`config.mk`:
```
export PLATFORM = ihp-sg13g2
export DESIGN_NAME = writeback_arbiter
export DESIGN_NICKNAME = d
export VERILOG_FILES = /design/src/rtl/writeback_arbiter_pkg.sv /design/src/rtl/wb_load_queue.sv /design/src/rtl/writeback_arbiter.sv
export SDC_FILE = /design/constraint.sdc
export NUM_CORES = 1
export LEC_CHECK = 0
export ABC_AREA = 1
export BUFFER_PORTS_ARGS = -buffer_cell sg13g2_buf_2
export CAP_MARGIN = 20
export CORE_AREA = 18 18 222 225
export DETAILED_ROUTE_END_ITERATION = 6
export DIE_AREA = 0 0 240 243
export GPL_TIMING_DRIVEN = 0
export PLACE_DENSITY = 0.46
export SETUP_SLACK_MARGIN = 0.15
export SYNTH_ARGS = -nofsm -noshare
export SYNTH_HDL_FRONTEND = slang
export SYNTH_SLANG_ARGS = --single-unit
```
`constraint.sdc`:
```
create_clock -name clk -period 4.3 [get_ports clk]
set_clock_uncertainty 0.2 [all_clocks]
set_input_delay 0 -clock clk [delete_from_list [all_inputs] [get_ports clk]]
set_output_delay 0 -clock clk [all_outputs]
set_load 0.01 [all_outputs]
```
`src/rtl/writeback_arbiter_pkg.sv`:
```
// Shared widths, write-port payload type and helpers for the writeback arbiter.
package writeback_arbiter_pkg;

  localparam int unsigned XLEN         = 32;
  localparam int unsigned AW           = 5;
  localparam int unsigned NREGS        = 1 << AW;
  localparam int unsigned LQ_DEPTH_DEF = 4;

  // One register-file write: enable, address, data
  typedef struct packed {
    logic            we;
    logic [AW-1:0]   addr;
    logic [XLEN-1:0] data;
  } wb_req_t;

  // One-hot decode of a register index into a per-register mask
  function automatic logic [NREGS-1:0] rd_onehot(input logic [AW-1:0] rd);
    logic [NREGS-1:0] m;
    m     = '0;
    m[rd] = 1'b1;
    return m;
  endfunction

endpackage

```
`src/rtl/wb_load_queue.sv`:
```
// In-order FIFO of outstanding load destinations. Caller gates push/pop so
// that push never lands on a full queue unless a pop happens the same edge.
module wb_load_queue #(
  parameter int unsigned AW    = 5,
  parameter int unsigned DEPTH = 4
) (
  input  logic                       clk,
  input  logic                       rst,
  input  logic                       push,
  input  logic                       pop,
  input  logic [AW-1:0]              push_rd,
  output logic [AW-1:0]              head_rd,
  output logic [$clog2(DEPTH+1)-1:0] count,
  output logic                       full,
  output logic                       empty,
  output logic [DEPTH-1:0]           ent_valid,
  output logic [DEPTH*AW-1:0]        ent_rd
);

  localparam int unsigned PW = $clog2(DEPTH);
  localparam int unsigned CW = $clog2(DEPTH + 1);

  logic [PW-1:0]    head_q, head_d;
  logic [PW-1:0]    tail_q, tail_d;
  logic [CW-1:0]    cnt_q, cnt_d;
  logic [DEPTH-1:0] vld_q, vld_d;
  logic [AW-1:0]    rd_q [DEPTH];

  // Pointer/count/valid next state; pop clears before push sets so a
  // push+pop on a full queue (head==tail) leaves the slot valid.
  always_comb begin
    head_d = head_q;
    tail_d = tail_q;
    vld_d  = vld_q;
    cnt_d  = cnt_q + CW'(push) - CW'(pop);
    if (pop) begin
      vld_d[head_q] = 1'b0;
      head_d        = head_q + PW'(1);
    end
    if (push) begin
      vld_d[tail_q] = 1'b1;
      tail_d        = tail_q + PW'(1);
    end
  end

  // Control state with synchronous reset
  always_ff @(posedge clk) begin
    if (rst) begin
      head_q <= '0;
      tail_q <= '0;
      cnt_q  <= '0;
      vld_q  <= '0;
    end else begin
      head_q <= head_d;
      tail_q <= tail_d;
      cnt_q  <= cnt_d;
      vld_q  <= vld_d;
    end
  end

  // Destination storage; qualified by vld_q so no reset needed
  always_ff @(posedge clk) begin
    if (push) begin
      rd_q[tail_q] <= push_rd;
    end
  end

  // Flatten entries for the busy-mask decode
  always_comb begin
    ent_rd = '0;
    for (int i = 0; i < int'(DEPTH); i++) begin
      ent_rd[i*AW +: AW] = rd_q[i];
    end
  end

  assign head_rd   = rd_q[head_q];
  assign count     = cnt_q;
  assign full      = (cnt_q == CW'(DEPTH));
  assign empty     = (cnt_q == CW'(0));
  assign ent_valid = vld_q;

endmodule

```
`src/rtl/writeback_arbiter.sv`:
```
// Merges ALU results and in-order load responses into one registered
// register-file write per cycle; exports a busy mask for outstanding loads.
// Optional WB_BYPASS_EN adds same-cycle forwarding outputs byp_*.
module writeback_arbiter
  import writeback_arbiter_pkg::*;
#(
  parameter int unsigned LQ_DEPTH = LQ_DEPTH_DEF
) (
  input  logic             clk,
  input  logic             rst,
  input  logic             alu_valid,
  input  logic [AW-1:0]    alu_rd,
  input  logic [XLEN-1:0]  alu_data,
  output logic             alu_ready,
  input  logic             ld_issue,
  input  logic [AW-1:0]    ld_issue_rd,
  input  logic             ld_resp_valid,
  input  logic [XLEN-1:0]  ld_resp_data,
  output logic             lq_full,
  output logic [NREGS-1:0] busy_mask,
  output logic             ld_err,
`ifdef WB_BYPASS_EN
  output logic             byp_valid,
  output logic [AW-1:0]    byp_addr,
  output logic [XLEN-1:0]  byp_data,
`endif
  output logic             reg_we,
  output logic [AW-1:0]    w_addr,
  output logic [XLEN-1:0]  w_data
);

  localparam int unsigned CW = $clog2(LQ_DEPTH + 1);

  logic                   lq_push;
  logic                   lq_pop;
  logic [AW-1:0]          lq_head_rd;
  logic [CW-1:0]          lq_count;
  logic                   lq_empty;
  logic [LQ_DEPTH-1:0]    lq_ent_valid;
  logic [LQ_DEPTH*AW-1:0] lq_ent_rd;
  logic                   resp_err;
  logic                   issue_err;
  logic                   alu_fire;
  logic                   ld_err_q, ld_err_d;
  wb_req_t                wb_q, wb_d;

  wb_load_queue #(
    .AW    (AW),
    .DEPTH (LQ_DEPTH)
  ) u_lq (
    .clk       (clk),
    .rst       (rst),
    .push      (lq_push),
    .pop       (lq_pop),
    .push_rd   (ld_issue_rd),
    .head_rd   (lq_head_rd),
    .count     (lq_count),
    .full      (lq_full),
    .empty     (lq_empty),
    .ent_valid (lq_ent_valid),
    .ent_rd    (lq_ent_rd)
  );

  // Busy mask: any queued load targeting r; x0 is never busy
  always_comb begin
    busy_mask = '0;
    for (int i = 0; i < int'(LQ_DEPTH); i++) begin
      if (lq_ent_valid[i]) begin
        busy_mask = busy_mask | rd_onehot(lq_ent_rd[i*AW +: AW]);
      end
    end
    busy_mask[0] = 1'b0;
  end

  // Queue control and error detection; a same-cycle issue cannot feed a
  // response because the response needs the pre-existing head.
  always_comb begin
    lq_pop    = ld_resp_valid && !lq_empty;
    lq_push   = ld_issue && (!lq_full || lq_pop);
    resp_err  = ld_resp_valid && (lq_count == CW'(0));
    issue_err = ld_issue && lq_full && !lq_pop;
    ld_err_d  = ld_err_q || resp_err || issue_err;
  end

  // Source selection: load response wins; WAW interlock holds the ALU off
  // registers an older load will still overwrite
  always_comb begin
    alu_ready = !ld_resp_valid && !busy_mask[alu_rd];
    alu_fire  = alu_valid && alu_ready;
    wb_d      = '0;
    if (lq_pop) begin
      wb_d.we   = (lq_head_rd != '0);
      wb_d.addr = lq_head_rd;
      wb_d.data = ld_resp_data;
    end else if (alu_fire) begin
      wb_d.we   = (alu_rd != '0);
      wb_d.addr = alu_rd;
      wb_d.data = alu_data;
    end
  end

  // Registered write port and sticky error flag
  always_ff @(posedge clk) begin
    if (rst) begin
      wb_q     <= '0;
      ld_err_q <= 1'b0;
    end else begin
      ld_err_q <= ld_err_d;
      wb_q.we  <= wb_d.we;
      if (wb_d.we) begin
        wb_q.addr <= wb_d.addr;
        wb_q.data <= wb_d.data;
      end
    end
  end

  assign reg_we = wb_q.we;
  assign w_addr = wb_q.addr;
  assign w_data = wb_q.data;
  assign ld_err = ld_err_q;

`ifdef WB_BYPASS_EN
  assign byp_valid = wb_d.we;
  assign byp_addr  = wb_d.addr;
  assign byp_data  = wb_d.data;
`endif

endmodule
```
Yosys cells after proc, flatten, opt, wreduce, memory -nomap -nowiden:

Memories as Yosys holds them, arrays and structs flattened. A register that Yosys moved wholly into a read port is not among the register bits.
Cells that the tools add are included.

* RAM bits: 20
* memories kept: 1
* register bits after elaboration: 50
* output and inout port bits: 73
* logic and storage cells: 83
* bits of input ports: 79

Memories
* u_lq.rd_q: words 4, width 5, rd ports 5, clocked after Yosys merged registers in 1, wr ports 1, line wb_load_queue.sv:27 `logic [AW-1:0] rd_q [DEPTH];`

* equal/unequal tests: 1
* $lt $le $gt $ge: 13
* muxes and demuxes: 26
* reduce and logical (&&, ||, !) cells: 24
* bitwise gates (word level): 6
* add/sub/neg operators: 4

Operator list (count)
* $mux 32: 4
* $or 32x32->32: 3
* $mux 38: 2
* $lt 5x6->1 const B: 5
* $demux 1 s5: 4
* $ge 5x1->1 const B: 4
* $logic_and 1x1->1: 13
* $reduce_bool 5->1: 2
* $mux 1: 9
* $mux 4: 2
* $lt 2x3->1 const B: 2
* $bmux 1 s5: 1
* $logic_not 1->1: 5
* $add 2x1->2 const B: 2
* $and 4x4->4: 1
* $demux 1 s2: 2
* $ge 2x1->1 const B: 2
* $mux 2: 2
* $not 4->4: 1
* $or 4x4->4: 1
* $add 3x1->3: 1
* $eq 3x3->1 const B: 1
* $logic_not 3->1: 1
* $logic_or 1x1->1: 3
* $sub 3x1->3: 1

Longest topological paths before layout:

Gate-level depths: netlist of the first run.
An unclocked memory read counts as a cell.

* depth in word-level cells: 19
* depth in mapped cells: 20
* gate-level depth less buffers: 18

By module:

A second synthesis of the first run with hierarchy kept.

* cell total of the unflattened synthesis: 900
* area total of the unflattened synthesis: 10461.6 um2

By module, submodules not included
* writeback_arbiter: cells each 735, times used 1, area each 7729.3 um2
* wb_load_queue: cells each 165, times used 1, area each 2732.3 um2

Worst setup path before layout of the first run:

Ideal clock, no wire load.

* kind: register to register
* start point: memory u_lq.rd_q[2][1]
* end point: register wb_q, in the netlist w_addr[2]
* buffers on the path: 2
* setup time: 0.118 ns
* stages on the path, launching flop included: 20
* period minus slack after synthesis: 1.864 ns
* slack: 2.436 ns
* arrival time: 1.546 ns
* path through: dfrbpq_1 -> inv_4 -> nand3_1 -> buf_8 -> inv_1 -> nand2_1 -> nand4_1 -> nand2_1 -> nand2_2 -> nor2_2 -> nor2_1 -> nor2_2 -> nand2_2 -> nand2_2 -> nand4_1 -> nand2_2 -> inv_8 -> buf_16 -> nor2_2 -> nor2_2

RTL lines
* start: declaration: line wb_load_queue.sv:27
* end: declaration: line writeback_arbiter.sv:45 `wb_req_t wb_q, wb_d;`

==> flow_summary.yaml, run 1 <==
outcome:
  status: "finished, violations left"
  violations: "fanout limit"
route:
  drt_first_pass_iters: 5
  drtIter0Drc: 244
  wl_per_cell_um: 26.9
  drc_errors: 0
  viasPerCell: 5.28
  routed_wl_um: 33000
  vias: 6490
  postRouteAntennaNets: 0
min_path:
  min_path_cells: 6
  min_to: "w_data[19]$_SDFFE_PP0P_"
  hp-start: "alu_valid"
  hold_path.class: "in2reg"
die:
  die_h_um: 243
  initial_core_util_pct: 25.7
  ios: 152
  die_area_um2: 58300
  num_tap_cells: 0
  rows: 54
  core_area_um2: 41500
  die_width_um: 240
synthesis:
  ys_top_cells_by_count: "nand2_1 (152), nor2_1 (151), inv_1 (76), dfrbpq_1 (72), nand3_1 (70)"
  synth_compound_area_share_pct: 11.9
  synth_comb_area_leader: "simple AND/OR/NAND/NOR gates"
  yosys_warnings: 1
  synthCells: 871
  synth_top_area_share_pct: 33.0
  yosysSeqAreaShare_pct: 33.0
  synth_ff_type: "dfrbpq_1"
  yosysMostFrequentCell: "nand2_1"
  muxShareOfSynthArea_pct: 0
  synthXorXnorAreaFrac_pct: 0.408
  syn_avg_cell_area_um2: 12.3
  synth_area_um2: 10700
  synth-simple-area-share_pct: 40.0
  synth_cell_types: 31
  synth_area_leader_cell: "dfrbpq_1"
  synth.area.top_cells: "dfrbpq_1 (33%), nand2_1 (10%), nor2_1 (10%)"
  synth-seq-cells: 72
pwr:
  powerDensity_nw_per_um2: 234
  power_leakage_nw: 1740
  p_comb_share_pct: 39.7
  ir_drop_mv: 7.08
  p_sw_share_pct: 30.8
  power.internal_mw: 2.41
  seq_power_share_pct: 37.3
  switchingPower_mw: 1.07
  p_clk_share_pct: 23.0
clock_tree:
  cts_tree: "done"
  cts_resized: 0
  cts_hold_buf: 83
  clock_sinks: 72
  clk_pin_slew_ns: 0.03
  cts-root-buf: "buf_8"
  htreeDepth: 4
  cts_made_buffers: 17
  clock_latency_ns: 0.30
  cts_setup_buffers: 0
  clockBufferDepth: 2
sta:
  finalHoldViolations: 0
  setup_tns_ns: 0
  worstMarginPinSlew_ns: 0.497
  min_period_over_period_pct: 75.1
  finalSetupViolCount: 0
  drv_fanout: 1
  fmax_mhz: 310
  rsz0062_at_grt: "no"
  period_minus_slack_ns: 3.23
  drv_slew: 0
  slew_headroom_pct: 80.2
critical_path:
  r2r_start: "u_lq.rd_q[3][3]$_DFFE_PP_"
  cp-end-kind: "flop"
  cpMostUsedCell: "nand2_1"
  crit_chain: "buf_8 -> buf_1 -> inv_2 -> nand3_1 -> nor2_1 -> nor2_1 -> nand2_2 -> nand2_1 -> nand2_1 -> nor2_1 -> nand2_1 -> nand3_1 -> nand3_1 -> nand2_2 -> nand4_1 -> dlygate4sd3_1 -> nand2_1 -> dlygate4sd3_1 -> nand2_1 -> dlygate4sd3_1 -> a21oi_1"
  ff2ff_setup_slack_ns: 1.07
  crit_path_max_incr_delay_ns: 0.41
  worstSetupPathType: "reg2reg"
  critPathLaunchType: "flop"
  reg2reg_depth: 21
  crit_fanout: 8
  crit_slowest_cell: "dlygate4sd3_1"
  regToRegEndpoint: "w_data[14]$_SDFFE_PP0P_"
  cp.required_ns: 4.27
  crit_arrival_ns: 3.20
placed_design:
  portBuffers: 148
  place_area_um2: 12800
  place.gp.congestion: 0.567
  hpwl_um: 26500
grt:
  grt_max_degree: 17
  antenna_found_initial: 0
  grtUsageTotal_pct: 7.48
  grt_overflow_total: 0
  grt_pass1_vias: 6666
  grt_pass1_wl_um: 48100
final_layout:
  synthToLayoutAreaGrowth_pct: 39.6
  layout.nets: 1302
  final_area_um2: 14900
  drive_gt1_share_pct: 24.8
  n_antenna_cell: 0
job:
  maxCapViolCount: 0
-- worst max-delay path: cells and delay by family (launching register included) --
family / cells / cell delay (ns)
buffers and inverters: 6 / 1.53
and+or+nand+nor: 14 / 1.12
AOI/OAI and AO/OA: 1 / 0.06
DFF: 1 / 0.18
-- cell families after synthesis --
logic type,after synthesis
AND/OR/NAND/NOR,503
buffers and inverters,158
AO/OA/AOI/OAI,133
flip-flops,72
XOR/XNOR,3
other,2
-- power by group through the flow --
stage	Combinational, mW	Sequential [mW]	Clock (mW)
after floorplan	0.847	1.31	0
after global placement	1.25	1.31	0
after detailed placement	1.28	1.31	0
after CTS	1.39	1.30	0.818
after global routing	1.52	1.32	0.850
final	1.39	1.30	0.802
-- cells in the final DEF (no fill, tap or decap), drive strengths merged, types with 3 or more instances in the layout --
| cell | Yosys | routed |
|---|---|---|
| a21oi | 61 | 61 |
| nand3b | 26 | 26 |
| dlygate4sd3 | 0 | 83 |
| nor3 | 17 | 17 |
| o21ai | 66 | 66 |
| tiehi | 1 | 72 |
| nor2b | 3 | 3 |
| buf | 60 | 256 |
| nand4 | 17 | 17 |
| nor2 | 194 | 194 |
| a22oi | 6 | 6 |
| nand3 | 70 | 70 |
| nand2b | 3 | 3 |
| nand2 | 171 | 171 |
| inv | 98 | 106 |
| dfrbpq | 72 | 72 |
-- through the flow --
stage          power [mW]  worst slack (ns)  util (%)  hold WS [ns]  instances
6_report             3.49              1.07      35.9        0.0477       1229
5_1_grt              3.69             0.848      35.9        0.0548       1229
4_1_cts              3.51              1.06      35.9        0.0173       1229
3_5_place_dp         2.59              1.46      30.7       0.00173       1121
3_3_place_gp         2.55              1.97      30.2     -0.000105       1090
2_1_floorplan        2.16              2.44         -        -0.165        942
-- final cells by class --
cell class / count / area [um2]
Buffer: 60 / 938
Clock buffer: 17 / 749
Clock inverter: 8 / 43.5
Fill cell: 2839 / 26600
Inverter: 98 / 606
Multi-Input combinational cell: 639 / 5590
Sequential cell: 72 / 3530
Tie cell: 73 / 530
Timing Repair Buffer: 262 / 2920
-- sequential cells by signal, summed over array words and instances (netlist names), named ones only --
| register | count |
|---|---|
| u_lq.ent_valid | 4 |
| u_lq.rd_q | 20 |
| u_lq.head_q | 2 |
| ld_err | 1 |
| u_lq.count | 3 |
| reg_we | 1 |
| u_lq.tail_q | 2 |
| w_data | 32 |
| w_addr | 5 |
-- worst max path at each step --
stage / from / endpoint / slack, ns / depth (start not counted)
CTS: u_lq.rd_q[3][3]$_DFFE_PP_ / w_data[14]$_SDFFE_PP0P_ / 1.06 / 21
finish: u_lq.rd_q[3][3]$_DFFE_PP_ / w_data[14]$_SDFFE_PP0P_ / 1.07 / 21
global route: u_lq.rd_q[3][3]$_DFFE_PP_ / w_data[14]$_SDFFE_PP0P_ / 0.85 / 21
detailed placement: u_lq.rd_q[3][3]$_DFFE_PP_ / w_data[2]$_SDFFE_PP0P_ / 1.46 / 22
global placement: u_lq.rd_q[1][1]$_DFFE_PP_ / w_addr[2]$_SDFFE_PP0P_ / 1.97 / 18
floorplan: u_lq.rd_q[2][1]$_DFFE_PP_ / w_addr[2]$_SDFFE_PP0P_ / 2.44 / 19
-- layer usage --
layer | vias to the layer above | global-route usage (%) | routed length (um)
Metal1 | 3477 | - | -
Metal2 | 2903 | 18.0 | 17100
Metal3 | 108 | 12.5 | 15200
Metal4 | 2 | 0.0914 | 727
Metal5 | - | 0 | 12
Power figures use the tool's default switching activity.
==> run 2: changes to the inputs <==
==> constraint.sdc (replaced) <==
create_clock -name clk -period 3 [get_ports clk]
set_clock_uncertainty 0.2 [all_clocks]
set_input_delay 0 -clock clk [delete_from_list [all_inputs] [get_ports clk]]
set_output_delay 0 -clock clk [all_outputs]
set_load 0.01 [all_outputs]
==> flow_summary.yaml, run 2 (same netlist as run 1, synthesis figures left out) <==
sta:
  drv_fanout: 1
  drv_slew: 0
  slew_headroom_pct: 80.7
  finalSetupViolCount: 0
  setup_tns_ns: 0
  holdWs_ns: 0.0761
  finalHoldViolations: 0
  fmax_mhz: 370
  min_period_over_period_pct: 90.0
  period_minus_slack_ns: 2.70
  rsz0062_at_grt: "yes"
  worstMarginPinSlew_ns: 0.483
route:
  drt_first_pass_iters: 5
  dr_wl_metal3_um: 15300
  postRouteAntennaNets: 0
  routed_wl_um: 33400
  wl_metal4_um: 627
  wl_per_cell_um: 27.2
  viasPerCell: 5.35
  drtIter0Drc: 286
  top_layer: "Metal4"
  drc_errors: 0
  metal2Wirelength_um: 17500
  vias: 6575
pwr:
  ir_drop_mv: 10.2
  p_clk_share_pct: 23.2
  power_leakage_nw: 1740
  power.internal_mw: 3.42
  switchingPower_mw: 1.54
  p_comb_share_pct: 39.2
  powerDensity_nw_per_um2: 333
  seq_power_share_pct: 37.6
  p_sw_share_pct: 31.0
clock_tree:
  cts-root-buf: "buf_8"
  clock_sinks: 72
  htreeDepth: 4
  clockBufferDepth: 2
  clock_latency_ns: 0.30
  clk_pin_slew_ns: 0.03
  cts_made_buffers: 17
  cts_tree: "done"
critical_path:
  crit_path_max_incr_delay_ns: 0.42
  worstSetupPathType: "reg2reg"
  cp-end-kind: "flop"
  cp.required_ns: 2.97
  crit_chain: "buf_8 -> buf_2 -> inv_2 -> nand3_1 -> nor2_1 -> nor2_1 -> nand2_2 -> nand2_1 -> nand2_1 -> nor2_1 -> nand2_1 -> nand3_1 -> nand3_1 -> buf_4 -> nand2_2 -> nand4_1 -> dlygate4sd3_1 -> nand2_1 -> dlygate4sd3_1 -> nand2_1 -> a21oi_1"
  crit_fanout: 8
  cpMostUsedCell: "nand2_1"
  crit_arrival_ns: 2.67
  crit_slowest_cell: "dlygate4sd3_1"
  critPathLaunchType: "flop"
  critPathTopFamily: "buffers and inverters"
  crit_buf_inv: 6
  ff2ff_setup_slack_ns: 0.30
grt:
  grt_overflow_total: 0
  grtUsageTotal_pct: 7.54
  grt_pass1_wl_um: 48400
  grt_pass1_vias: 6652
  grt_max_degree: 17
  antenna_found_initial: 0
die:
  rows: 54
  ios: 152
  initial_core_util_pct: 25.7
  die_width_um: 240
  die_h_um: 243
  die_area_um2: 58300
  core_area_um2: 41500
  num_tap_cells: 0
min_path:
  hold_path.class: "in2reg"
final_layout:
  fillers: 2839
  synthToLayoutAreaGrowth_pct: 39.6
  n_antenna_cell: 0
  stdcell_count: 1230
  final_cell_mix: "buf_2 (165), nand2_1 (152), nor2_1 (151)"
  drive_gt1_share_pct: 25.2
  utilization_pct: 35.9
  layout.nets: 1303
  largest_register_ff_count: 32
  layout_commonest_cell: "buf_2"
outcome:
  status: "finished, violations left"
  violations: "fanout limit"
placed_design:
  place.gp.congestion: 0.567
  dp_cells: 1121
  hpwl_um: 26500
  portBuffers: 148
job:
  maxCapViolCount: 0
-- run 2: worst register-to-register path, stage by stage, from the launching register on --
cell           delay, ns
dfrbpq_1            0.18
buf_8               0.08
buf_2               0.14
inv_2               0.08
nand3_1             0.10
nor2_1              0.05
nor2_1              0.08
nand2_2             0.07
nand2_1             0.04
nand2_1             0.05
nor2_1              0.06
nand2_1             0.08
nand3_1             0.07
nand3_1             0.09
buf_4               0.11
nand2_2             0.05
nand4_1             0.09
dlygate4sd3_1       0.42
nand2_1             0.04
dlygate4sd3_1       0.37
nand2_1             0.07
a21oi_1             0.07
-- run 2: cell type report --
type	instances	area [um2]	area share, %
Clock inverter	8	43.5	0.292
Clock buffer	17	749	5.03
Timing Repair Buffer	263	2920	19.6
Multi-Input combinational cell	639	5590	37.5
Sequential cell	72	3530	23.7
Tie cell	73	530	3.56
Inverter	98	606	4.07
Buffer	60	938	6.30
-- run 2: path summary, 6_finish.rpt --
kind                             start                      end  cells past startpoint
max          u_lq.rd_q[3][3]$_DFFE_PP_  w_data[14]$_SDFFE_PP0P_                     21
min                          alu_rd[2]   w_addr[2]$_SDFFE_PP0P_                      5
max reg2reg  u_lq.rd_q[3][3]$_DFFE_PP_  w_data[14]$_SDFFE_PP0P_                     21
min reg2reg     w_addr[3]$_SDFFE_PP0P_   w_addr[3]$_SDFFE_PP0P_                      2
-- run 2: routing by layer --
layer,vias up,GRT usage (%)
Metal5,-,0
Metal4,0,0
Metal3,94,12.5
Metal2,2997,18.3
Metal1,3484,-
-- run 2: stage by stage --
| stage | area [um2] | worst slack, ns | total power, mW |
|---|---|---|---|
| after detailed placement | 12800 | 0.159 | 3.72 |
| after CTS | 14900 | 0.219 | 4.99 |
| after global placement | 12500 | 0.673 | 3.66 |
| after global routing | 14900 | 0.117 | 5.24 |
| final | 14900 | 0.299 | 4.96 |
| after floorplan | 11200 | 1.14 | 3.10 |
-- run 2: what timing repair did --
| action | 4_1_cts | 5_1_grt |
|---|---|---|
| gates resized for setup | 0 | 2 |
| endpoints found under the hold margin | 65 | 0 |
| pin swaps | 1 | 1 |
| hold buffers | 80 | 0 |
| setup buffers | 2 | 2 |
| endpoints found under the setup margin | 3 | 25 |
-- run 2: power by group through the flow --
| stage | clock [mW] | sequential, mW | combinational (mW) |
|---|---|---|---|
| floorplan | 0 | 1.88 | 1.21 |
| global placement | 0 | 1.87 | 1.79 |
| detailed placement | 0 | 1.88 | 1.84 |
| CTS | 1.17 | 1.87 | 1.95 |
| global route | 1.22 | 1.89 | 2.13 |
| finish | 1.15 | 1.86 | 1.95 |
==> run 3: changes to the inputs <==
--- a/config.mk
+++ b/config.mk
@@ -6,14 +6,15 @@
 export NUM_CORES = 1
 export LEC_CHECK = 0
 export ABC_AREA = 1
-export BUFFER_PORTS_ARGS = -buffer_cell sg13g2_buf_2
 export CAP_MARGIN = 20
-export CORE_AREA = 18 18 222 225
+export CORE_AREA = 18 18 220 223
 export DETAILED_ROUTE_END_ITERATION = 6
-export DIE_AREA = 0 0 240 243
+export DIE_AREA = 0 0 238 241
+export DONT_BUFFER_PORTS = 1
 export GPL_TIMING_DRIVEN = 0
-export PLACE_DENSITY = 0.46
+export PLACE_DENSITY = 0.42
 export SETUP_SLACK_MARGIN = 0.15
 export SYNTH_ARGS = -nofsm -noshare
 export SYNTH_HDL_FRONTEND = slang
+export SYNTH_HIERARCHICAL = 1
 export SYNTH_SLANG_ARGS = --single-unit
==> flow_summary.yaml, run 3 <==
die:
  core_area_um2: 40400
  num_tap_cells: 0
  ios: 152
  rows: 53
  die_width_um: 238
  die_h_um: 241
  die_area_um2: 57400
  initial_core_util_pct: 25.9
route:
  postRouteAntennaNets: 0
  drtIter0Drc: 435
  drc_errors: 0
  viasPerCell: 5.60
  drt_first_pass_iters: 5
  vias: 6234
  wl_per_cell_um: 28.8
  routed_wl_um: 32100
synthesis:
  synth_top_area_share_pct: 33.7
  ys_top_cells_by_count: "nor2_1 (227), nand2_1 (192), nand3_1 (74), inv_1 (73), dfrbpq_1 (72)"
  yosysMostFrequentCell: "nor2_1"
  synth_area_um2: 10500
  syn_avg_cell_area_um2: 11.6
  synth_area_leader_cell: "dfrbpq_1"
  yosys_warnings: 4
  yosysSeqAreaShare_pct: 33.7
  synth.area.top_cells: "dfrbpq_1 (34%), nor2_1 (16%), nand2_1 (13%)"
  synth-seq-cells: 72
  synth_cell_types: 32
  synth_ff_type: "dfrbpq_1"
  synthCells: 900
pwr:
  power_leakage_nw: 1740
  power_mw: 4.63
  ir_drop_mv: 4.18
  powerDensity_nw_per_um2: 346
sta:
  drv_slew: 0
  setup_slack_ns: 0.323
  drv_fanout: 1
  period_minus_slack_ns: 2.68
  slew_headroom_pct: 82.1
  setup_tns_ns: 0
  fmax_mhz: 374
  finalHoldViolations: 0
  rsz0062_at_grt: "no"
  worstMarginPinSlew_ns: 0.450
  finalSetupViolCount: 0
  min_period_over_period_pct: 89.2
  holdWs_ns: 0.0337
critical_path:
  crit_chain: "inv_2 -> nand3_1 -> buf_4 -> nor2_1 -> nor2_1 -> nand3_1 -> nand2_1 -> nor2b_2 -> nand2_1 -> nand2_1 -> nand3_1 -> nand2_2 -> buf_8 -> nand3_1 -> buf_1 -> buf_2 -> o21ai_1 -> dlygate4sd3_1 -> nor2_1 -> nor2_1"
  ff2ff_setup_slack_ns: 0.32
  reg2reg_depth: 20
  crit_buf_inv: 6
  crit_path_max_incr_delay_ns: 0.39
  crit_arrival_ns: 2.66
  worstSetupPathType: "reg2reg"
  cp.required_ns: 2.98
  critPathLaunchType: "flop"
  critPathTopFamily: "simple AND/OR/NAND/NOR gates"
  cp-end-kind: "flop"
  crit_fanout: 8
  crit_slowest_cell: "dlygate4sd3_1"
  r2r_start: "u_lq/rd_q[2][1]$_DFFE_PP_"
  regToRegEndpoint: "w_data[2]$_SDFFE_PP0P_"
final_layout:
  largest_register_ff_count: 32
  fillers: 2812
  n_antenna_cell: 0
  layout_commonest_cell: "nor2_1"
  synthToLayoutAreaGrowth_pct: 28.0
  layout.nets: 1187
  drive_gt1_share_pct: 9.43
  final_cell_mix: "nor2_1 (227), nand2_1 (190), inv_1 (81)"
grt:
  grt_pass1_wl_um: 47700
  grt_overflow_total: 0
  antenna_found_initial: 0
  grt_pass1_vias: 6436
  grt_max_degree: 17
  grtUsageTotal_pct: 7.46
placed_design:
  pre_cts_slack_ns: 0.118
  portBuffers: 0
  place.gp.congestion: 0.539
  hpwl_um: 25600
clock_tree:
  clockBufferDepth: 2
  clock_sinks: 72
  cts_tree: "done"
  cts_made_buffers: 17
  htreeDepth: 4
  clock_latency_ns: 0.30
  cts-root-buf: "buf_8"
  clk_pin_slew_ns: 0.03
min_path:
  min_to: "alu_ready"
  min_path_cells: 2
  hp-start: "alu_rd[4]"
  hold_path.class: "in2out"
job:
  maxCapViolCount: 0
outcome:
  violations: "fanout limit"
  status: "finished, violations left"
[run 3: cell types whose count changed after synthesis, moves of 10 or more]
cell     previous run  this run
buf_4               6        18
a21oi_1            51        35
o21ai_1            66        50
nor2_2             43        11
nor2_1            151       227
a21oi_2            10         0
nand2_1           152       192
buf_8              22         8
nand2_2            19         6
[run 3: logic make-up after synthesis]
family,share of synthesized area (%)
AOI/OAI and AO/OA,8.01
other,0.208
and+or+nand+nor,45.6
DFF,33.7
buffers and inverters,12.0
xor gates and xnor gates,0.416
[run 3: worst reg2reg max path, stage by stage, from the launching register on]
cell,delay [ns]
dfrbpq_1,0.24
inv_2,0.05
nand3_1,0.05
buf_4,0.13
nor2_1,0.05
nor2_1,0.06
nand3_1,0.21
nand2_1,0.08
nor2b_2,0.12
nand2_1,0.09
nand2_1,0.06
nand3_1,0.17
nand2_2,0.08
buf_8,0.08
nand3_1,0.11
buf_1,0.11
buf_2,0.09
o21ai_1,0.09
dlygate4sd3_1,0.39
nor2_1,0.04
nor2_1,0.06
[run 3: stage by stage]
step / std cells / area [um2] / util (%)
floorplan: 970 / 11000 / -
global placement: 970 / 11000 / 27.2
detailed placement: 1007 / 11200 / 27.8
CTS: 1111 / 13300 / 33.0
global route: 1114 / 13400 / 33.2
finish: 1114 / 13400 / 33.2
[run 3: per-layer routing]
| metal | global-route usage (%) | vias up | routed length [um] |
|---|---|---|---|
| Metal3 | 12.4 | 179 | 14900 |
| Metal5 | 0 | - | 4 |
| Metal2 | 17.8 | 2796 | 15800 |
| Metal1 | - | 3255 | - |
| Metal4 | 0.244 | 4 | 1320 |
[run 3: power breakdown]
part / switching (mW) / total [mW] / internal, mW
logic: 0.821 / 1.46 / 0.634
registers: 0.281 / 2.03 / 1.75
clock network: 0.337 / 1.14 / 0.805
total: 1.44 / 4.63 / 3.19
[run 3: layout make-up]
cell class              count  area [um2]  share of cell area, %
flip-flops and latches     72        3540                   26.4
repair buffers            119        1600                   11.9
multi-input cells         684        5680                   42.4
inverters                  84         481                   3.59
clock buffers              17         749                   5.60
tie cells                  73         530                   3.96
clock inverters             8        43.5                  0.325
plain buffers              57         777                   5.80
[run 3: how the worst max path moves through the flow]
stage | start | to | slack [ns] | cells after the start
global route | u_lq/rd_q[2][1]$_DFFE_PP_ | w_data[25]$_SDFFE_PP0P_ | 0.15 | 23
finish | u_lq/rd_q[2][1]$_DFFE_PP_ | w_data[2]$_SDFFE_PP0P_ | 0.32 | 20
global placement | u_lq/rd_q[2][0]$_DFFE_PP_ | w_data[18]$_SDFFE_PP0P_ | 0.48 | 20
detailed placement | u_lq/rd_q[3][4]$_DFFE_PP_ | w_data[22]$_SDFFE_PP0P_ | 0.12 | 24
CTS | u_lq/rd_q[2][1]$_DFFE_PP_ | w_data[18]$_SDFFE_PP0P_ | 0.17 | 21
floorplan | u_lq/rd_q[2][1]$_DFFE_PP_ | w_data[18]$_SDFFE_PP0P_ | 1.07 | 21
[run 3: what timing repair did]
action,in CTS,in global routing
hold buffers,79,0
setup buffers,0,3
pin swaps,0,3
gates resized for setup,1,13
setup endpoints to repair,7,27
endpoints found under the hold margin,71,0
